[config.mk]
export PLATFORM = ihp-sg13g2
export DESIGN_NAME = circ_fifo
export DESIGN_NICKNAME = d
export VERILOG_FILES = /design/src/rtl/circ_fifo_pkg.sv /design/src/rtl/reg_.sv /design/src/rtl/up_counter.sv /design/src/rtl/circ_fifo.sv
export SDC_FILE = /design/constraint.sdc
export NUM_CORES = 1
export LEC_CHECK = 0
export BUFFER_PORTS_ARGS = -buffer_cell sg13g2_buf_2
export CAP_MARGIN = 20
export CORE_UTILIZATION = 60
export CTS_CLUSTER_SIZE = 7
export DETAILED_ROUTE_END_ITERATION = 7
export GPL_TIMING_DRIVEN = 0
export PLACE_DENSITY_LB_ADDON = 0.25
export RECOVER_POWER = 100
export SKIP_LAST_GASP = 1
export SLEW_MARGIN = 10
export SYNTH_ARGS = -nofsm -noshare
export SYNTH_HDL_FRONTEND = slang
export SYNTH_SLANG_ARGS = --single-unit
[constraint.sdc]
create_clock -name clk -period 4.1 [get_ports clk]
set_clock_uncertainty 0.05 [all_clocks]
set_input_delay 0.615 -clock clk [delete_from_list [all_inputs] [get_ports clk]]
set_output_delay 0.615 -clock clk [all_outputs]
set_load 0.01 [all_outputs]
[src/rtl/circ_fifo_pkg.sv]
// Shared sizing helpers for circ_fifo: pointer-width function and wrap-bit position.
package circ_fifo_pkg;

    // Ceiling log2; used at elaboration time to size pointer indices.
    function automatic int cf_clog2(input int n);
        int r;
        int v;
        r = 0;
        v = n - 1;
        while (v > 0) begin
            r = r + 1;
            v = v >> 1;
        end
        return r;
    endfunction

    localparam int CF_DEFAULT_DEPTH = 8;
    localparam int CF_WRAP_BIT      = cf_clog2(CF_DEFAULT_DEPTH);

endpackage

[src/rtl/reg_.sv]
// Write-enabled register with asynchronous active-low clear.
module reg_ #(
    parameter int WIDTH = 8
) (
    input  logic             clk,
    input  logic             rst_aL,
    input  logic             we,
    input  logic [WIDTH-1:0] din,
    output logic [WIDTH-1:0] dout
);

    logic [WIDTH-1:0] dout_q;

    always_ff @(posedge clk or negedge rst_aL) begin
        if (!rst_aL)  dout_q <= '0;
        else if (we)  dout_q <= din;
    end

    assign dout = dout_q;

endmodule

[src/rtl/up_counter.sv]
// Free-running up counter with increment enable and asynchronous active-low reset.
module up_counter #(
    parameter int WIDTH = 4
) (
    input  logic             clk,
    input  logic             rst_aL,
    input  logic             inc,
    output logic [WIDTH-1:0] count
);

    logic [WIDTH-1:0] count_q;
    logic [WIDTH-1:0] count_d;

    always_comb begin
        count_d = count_q;
        if (inc) count_d = count_q + WIDTH'(1);
    end

    always_ff @(posedge clk or negedge rst_aL) begin
        if (!rst_aL) count_q <= '0;
        else         count_q <= count_d;
    end

    assign count = count_q;

endmodule

[src/rtl/circ_fifo.sv]
// Circular-buffer FIFO with valid/ready on both sides and wrap-bit pointers.
// Optional synchronous flush port enabled by defining CIRC_FIFO_FLUSH_EN.
module circ_fifo
    import circ_fifo_pkg::*;
#(
    parameter int DATA_WIDTH = 32,
    parameter int DEPTH      = CF_DEFAULT_DEPTH,
    parameter int PTR_WIDTH  = cf_clog2(DEPTH)
) (
    input  logic                  clk,
    input  logic                  rst_aL,
`ifdef CIRC_FIFO_FLUSH_EN
    input  logic                  flush,
`endif
    input  logic                  enq_valid,
    output logic                  enq_ready,
    input  logic [DATA_WIDTH-1:0] enq_data,
    output logic                  deq_valid,
    input  logic                  deq_ready,
    output logic [DATA_WIDTH-1:0] deq_data,
    output logic [PTR_WIDTH:0]    count,
    output logic                  full,
    output logic                  empty
);

    localparam int WRAP = PTR_WIDTH;

    logic                  enq_fire;
    logic                  deq_fire;
    logic                  tail_inc;
    logic [PTR_WIDTH:0]    head_q;
    logic [PTR_WIDTH:0]    tail_q;
    logic [PTR_WIDTH-1:0]  head_idx;
    logic [PTR_WIDTH-1:0]  tail_idx;
    logic [DATA_WIDTH-1:0] mem [DEPTH];

    assign enq_fire = enq_valid & enq_ready;
    assign deq_fire = deq_valid & deq_ready;

    assign head_idx = head_q[PTR_WIDTH-1:0];
    assign tail_idx = tail_q[PTR_WIDTH-1:0];

    up_counter #(.WIDTH(PTR_WIDTH + 1)) u_tail (
        .clk    (clk),
        .rst_aL (rst_aL),
        .inc    (tail_inc),
        .count  (tail_q)
    );

`ifdef CIRC_FIFO_FLUSH_EN
    // Flush collapses head onto tail and swallows any same-cycle enqueue.
    logic               head_we;
    logic [PTR_WIDTH:0] head_d;

    assign tail_inc = enq_fire & ~flush;
    assign head_we  = deq_fire | flush;
    assign head_d   = flush ? tail_q : head_q + (PTR_WIDTH + 1)'(1);

    reg_ #(.WIDTH(PTR_WIDTH + 1)) u_head (
        .clk    (clk),
        .rst_aL (rst_aL),
        .we     (head_we),
        .din    (head_d),
        .dout   (head_q)
    );
`else
    assign tail_inc = enq_fire;

    up_counter #(.WIDTH(PTR_WIDTH + 1)) u_head (
        .clk    (clk),
        .rst_aL (rst_aL),
        .inc    (deq_fire),
        .count  (head_q)
    );
`endif

    for (genvar i = 0; i < DEPTH; i++) begin : g_entry
        reg_ #(.WIDTH(DATA_WIDTH)) u_entry (
            .clk    (clk),
            .rst_aL (rst_aL),
            .we     (tail_inc & (tail_idx == PTR_WIDTH'(i))),
            .din    (enq_data),
            .dout   (mem[i])
        );
    end

    // Wrap bit distinguishes full from empty when the indices coincide.
    assign empty     = (head_q == tail_q);
    assign full      = (head_idx == tail_idx) && (head_q[WRAP] != tail_q[WRAP]);
    assign count     = tail_q - head_q;
    assign enq_ready = ~full;
    assign deq_valid = ~empty;
    assign deq_data  = mem[head_idx];

endmodule

After elaboration in Yosys (flattened, before gate mapping)
Index checks and enable logic that the tools add are counted.
- add/subtract/negate cells: 3
- order comparisons: 1
- multiply operators: 0
- bitwise gates (word level): 13
- divide/modulo/power cells: 0
- equal/unequal tests: 10
- multiplexer cells: 3
- shifts and indexed selects: 0
- reduce and logical (&&, ||, !) cells: 2
- operators by type and width (cell ; number):
    $bmux 32 s3 ; 1
    $mux 32 ; 2
    $eq 3x3->1 const B ; 4
    $and 1x1->1 ; 10
    $add 4x1->4 const B ; 2
    $eq 3x2->1 const B ; 2
    $eq 4x4->1 ; 1
    $ge 4x4->1 const B ; 1
    $not 3->4 ; 1
    $sub 4x4->4 ; 1
    $eq 3x1->1 const B ; 1
    $eq 3x3->1 ; 1
    $logic_not 3->1 ; 1
    $not 1->1 ; 2
    $logic_and 1x1->1 ; 1
    $ne 1x1->1 ; 1
- bits in latches: 0
- ROM bits: 0
- memory bits (writable): 0
- output and inout bits: 40
- input bits: 36
- flip-flop bits (word level): 264
- memories kept: 0

Longest topological paths before layout
- depth in word-level cells: 5
- mapped depth: 10
- mapped depth without buffers: 6

Cells and area by module
A second synthesis with hierarchy kept.
- cells, all modules: 725
- area total of the unflattened synthesis: 23050.1 µm²
- modules (own cells, without submodules) (module ; cells each ; instances ; seq. area each (µm²) ; area each (µm²)):
    reg_ ; 68 ; 8 ; 1567.6 ; 2333.3
    circ_fifo ; 159 ; 1 ; 0.0 ; 3821.1
    up_counter ; 11 ; 2 ; 196.0 ; 281.2

Worst setup path before layout
OpenSTA, ideal clock, no wires.
- path kind: register to output
- start point: reg u_head.count_q[0] (netlist: u_head.count[0])
- end point: out deq_data[24]
- cell stages (with the launch flop): 6
- data required time: 3435 ps
- slack: 2248 ps
- data arrival time: 1187 ps
- cells stage by stage: dfrbpq_1 -> buf_8 -> buf_2 -> buf_1 -> mux4_1 -> mux2_1
- word-level cells in the longest chain between the ends: 4
- ends and longest elaborated chain (what ; RTL line ; source):
    from (decl) ; up_counter.sv:11 ; logic [WIDTH-1:0] count_q;
    from (signal assigned) ; up_counter.sv:21 ; else count_q <= count_d;
    $not 3->4 (not written as such) ; circ_fifo.sv:93 ; assign deq_data = mem[head_idx];
    $bmux 32 s3 ; circ_fifo.sv:93 ;
    $mux 32 (not written as such) (2 in a row) ; circ_fifo.sv:93 ;
    to (decl) ; circ_fifo.sv:20 ; output logic [DATA_WIDTH-1:0] deq_data,
No other way between the ends. The select of a mux whose other input is x is not followed.

Worst setup path after layout
- start point: reg u_head.count_q[0] (netlist: u_head.count[0])
- end point: out deq_data[22]
The elaborated chain is that of the path after synthesis.

==> key figures <==
Outcome
  – Status: completed

Layout
  – Syn-to-layout area delta: 11.9%
  – Fill cells: 1,425
  – Post-Layout Cell Count: 948
  – Layout Nets: 983
  – Share of post-route cells with drive strength above 1: 6.12%
  – Antenna Cells: 0

Floorplanning
  – Die area: 52,000 µm²
  – Die W: 228 µm
  – Die Y: 228 µm
  – Core Box Area: 36,400 µm²
  – Number of well taps: 0
  – Starting Density: 61.5%
  – Site Rows: 50
  – Io pins: 76

STA
  – Hold slack final: 0.264 ns
  – Slew headroom: 76.1%
  – Final Max Slew Viols: 0
  – RSZ-0062 raised after global routing: no
  – Period minus WS final: 3.12 ns
  – Final setup vio count: 0
  – Max-fanout violation count: 0
  – Final worst path period share: 76.1%
  – Final hold vios: 0
  – Max Fclk: 321 MHz
  – Worst Tran Pin Value: 0.599 ns
  – Total negative setup slack: 0 ns
  – Setup ws final: 0.982 ns

Route
  – DR DRC count: 0
  – Post-route antenna net violation count: 0
  – Total Routed Length: 40.8 mm
  – Iter 0 DRT Violations: 402
  – DRT Pass-1 Iters: 4
  – Drt via density: 7.35
  – Via Count: 6,970
  – Routed len/inst: 43.0 µm

Worst setup path
  – Nature of the critical path endpoint: primary output
  – Setup Crit Path Kind: reg -> out
  – CP bufs+invs: 6
  – CP dominant cell by count: buf_1
  – Worst-path cell chain: buf_1, buf_1, buf_1, buf_1, buf_1, mux4_1, mux2_1, buf_1
  – CP max stage cell: buf_1
  – Worst setup SP type: register
  – Reg-to-reg slack, setup: 1.02 ns
  – CP peak stage delay: 0.42 ns
  – Crit-path max FO: 8
  – Crit path DAT: 2.45 ns
  – WP data required: 3.43 ns
  – Crit path max-delay family: buffers and inverters

CTS
  – CTS buffer count: 47
  – CTS tree: built
  – CTS root buf: buf_8
  – Hold-fix buffers, CTS: 0
  – Clock transition at the registers of the reported paths: 0.02 ns
  – Num Clock Sinks: 264
  – Max clock buf depth: 3
  – Worst skew pair latency: 0.30 ns
  – H-tree Lvls: 3
  – Buffer count from post-CTS setup fixing: 0
  – Resized Gates After CTS: 0

Yosys
  – Dominant cell type by area after synthesis: dfrbpq_1
  – Net count after synthesis: 800
  – Seq/Total Area, Yosys: 57.8%
  – Post-synthesis average cell area: 29.3 µm²
  – Synth area leaders: dfrbpq_1 58%, mux2_1 23%, mux4_1 11%
  – Seq cells post-synth: 264
  – Share of the synthesized area in the top cell type: 57.8%
  – Cell variety after synth: 25
  – Cells after synthesis: 764
  – Post-synthesis cell area: 22,400 µm²
  – Synth warnings: 1

Place
  – RePlAce Congestion: 0.480
  – PortBufs: 43
  – Dpl ws: 1.50 ns
  – DP Cell Count: 898
  – Dpl hpwl: 30.2 mm

Flow run
  – Max-cap violations: 0

Power and ir drop
  – Leakage: 932 nW
  – Pwr Density: 461 nW/µm²
  – Worst ir drop on vdd: 6.30 mV

Global routing
  – First-pass GRT wire length: 61.2 mm
  – All-Layer GR Usage: 10.4%
  – Initial antenna violation count: 0
  – Largest net degree at the start of global routing: 9
  – Vias in the first global route: 7,815
  – Overflow after GRT: 0

Min path
  – Min-delay worst type: reg -> reg
[through the flow]
| stage | instance area, µm² | utilization, % | total power, mW |
|---|---|---|---|
| 6_report | 25000 | 68.8 | 11.5 |
| 5_1_grt | 25000 | 68.8 | 12.0 |
| 2_1_floorplan | 22400 | - | 8.23 |
| 3_3_place_gp | 22700 | 62.5 | 9.20 |
| 4_1_cts | 25400 | 69.9 | 11.8 |
| 3_5_place_dp | 23400 | 64.3 | 9.42 |
[synth_stat cells]
cell and n:
a221oi_1 1, nor2b_1 3, xnor2_1 12, nand2_1 9, nor4_2 5, inv_2 2
nand3_1 2, mux2_1 289, nor2_2 1, buf_8 25, mux4_1 64, nor3_1 2
and2_1 1, xor2_1 2, a21o_1 1, buf_2 9, inv_1 5, o21ai_1 3
nor2_1 4, buf_4 2, dfrbpq_1 264, nand4_1 7, buf_1 48, a21oi_1 2
or3_1 1
[metal layers]
metal   up-vias  wire (µm)  global-route usage (%)
Metal2     3349      21600                    25.1
Metal3      145      18000                    16.9
Metal1     3472          -                       -
Metal4        4       1200                   0.413
Metal5        -         13                       0
[worst register-to-register path: cells and delay by family, from the launching register on]
family	cells	stage delay [ns]
and+or+nand+nor	2	0.59
xor gates and xnor gates	1	0.13
DFF	1	0.16
muxes	1	0.24
buffers and inverters	6	1.78
[sequential cells by signal, summed over array words and instances, names as in the netlist]
name,flops
u_head.count,4
g_entry.u_entry.dout,256
u_tail.count,4
[area by class of cell]
type,count,area [µm²],area share (%)
plain buffers,84,762,3.05
clock buffers,49,2030,8.10
clock inverters,1,7.26,0.0290
inverters,7,38.1,0.152
multi-input cells,409,8280,33.1
flip-flops and latches,264,12900,51.7
repair buffers,134,982,3.92
[cells by family (layout without fill, tap and decap cells)]
family,Yosys count,count (layout),share of synthesized area (%)
flip-flops,264,264,57.8
AO/OA/AOI/OAI,7,7,0.325
AND/OR/NAND/NOR,35,35,1.68
XOR/XNOR,14,14,0.909
buffers and inverters,91,275,4.88
multiplexers,353,353,34.4
[report_power, final]
part	switching, mW	internal (mW)	total [mW]
sequential	0.455	5.26	5.72
clock	0.759	1.57	2.33
combinational	1.41	2.08	3.49
[cells in the final DEF, fill, tap and decap left out, types with 2 or more instances in the layout]
cell type	n
inv_1	7
buf_1	197
nor3_1	2
mux4_1	64
o21ai_1	3
xnor2_1	12
nand4_1	7
buf_16	40
buf_2	6
xor2_1	2
nor2b_1	3
dfrbpq_1	264
a21oi_1	2
nor4_1	5
nor2_1	5
buf_8	11
mux2_1	289
nand3_1	2
dlygate4sd3_1	13
nand2_1	9
[worst paths after layout]
path | depth (start not counted) | endpoint | from
setup reg to reg | 10 | g_entry[2].u_entry.dout[19] | u_head.count[0]
hold / removal | 1 | g_entry[1].u_entry.dout[3] | g_entry[1].u_entry.dout[3]
max in group asynchronous | 6 | g_entry[5].u_entry.dout[13] | rst_aL
setup / recovery | 8 | deq_data[22] | u_head.count[0]
min in group asynchronous | 3 | g_entry[3].u_entry.dout[3] | rst_aL
hold reg to reg | 1 | g_entry[1].u_entry.dout[3] | g_entry[1].u_entry.dout[3]
Note: power is estimated with default switching activity, not from simulation.
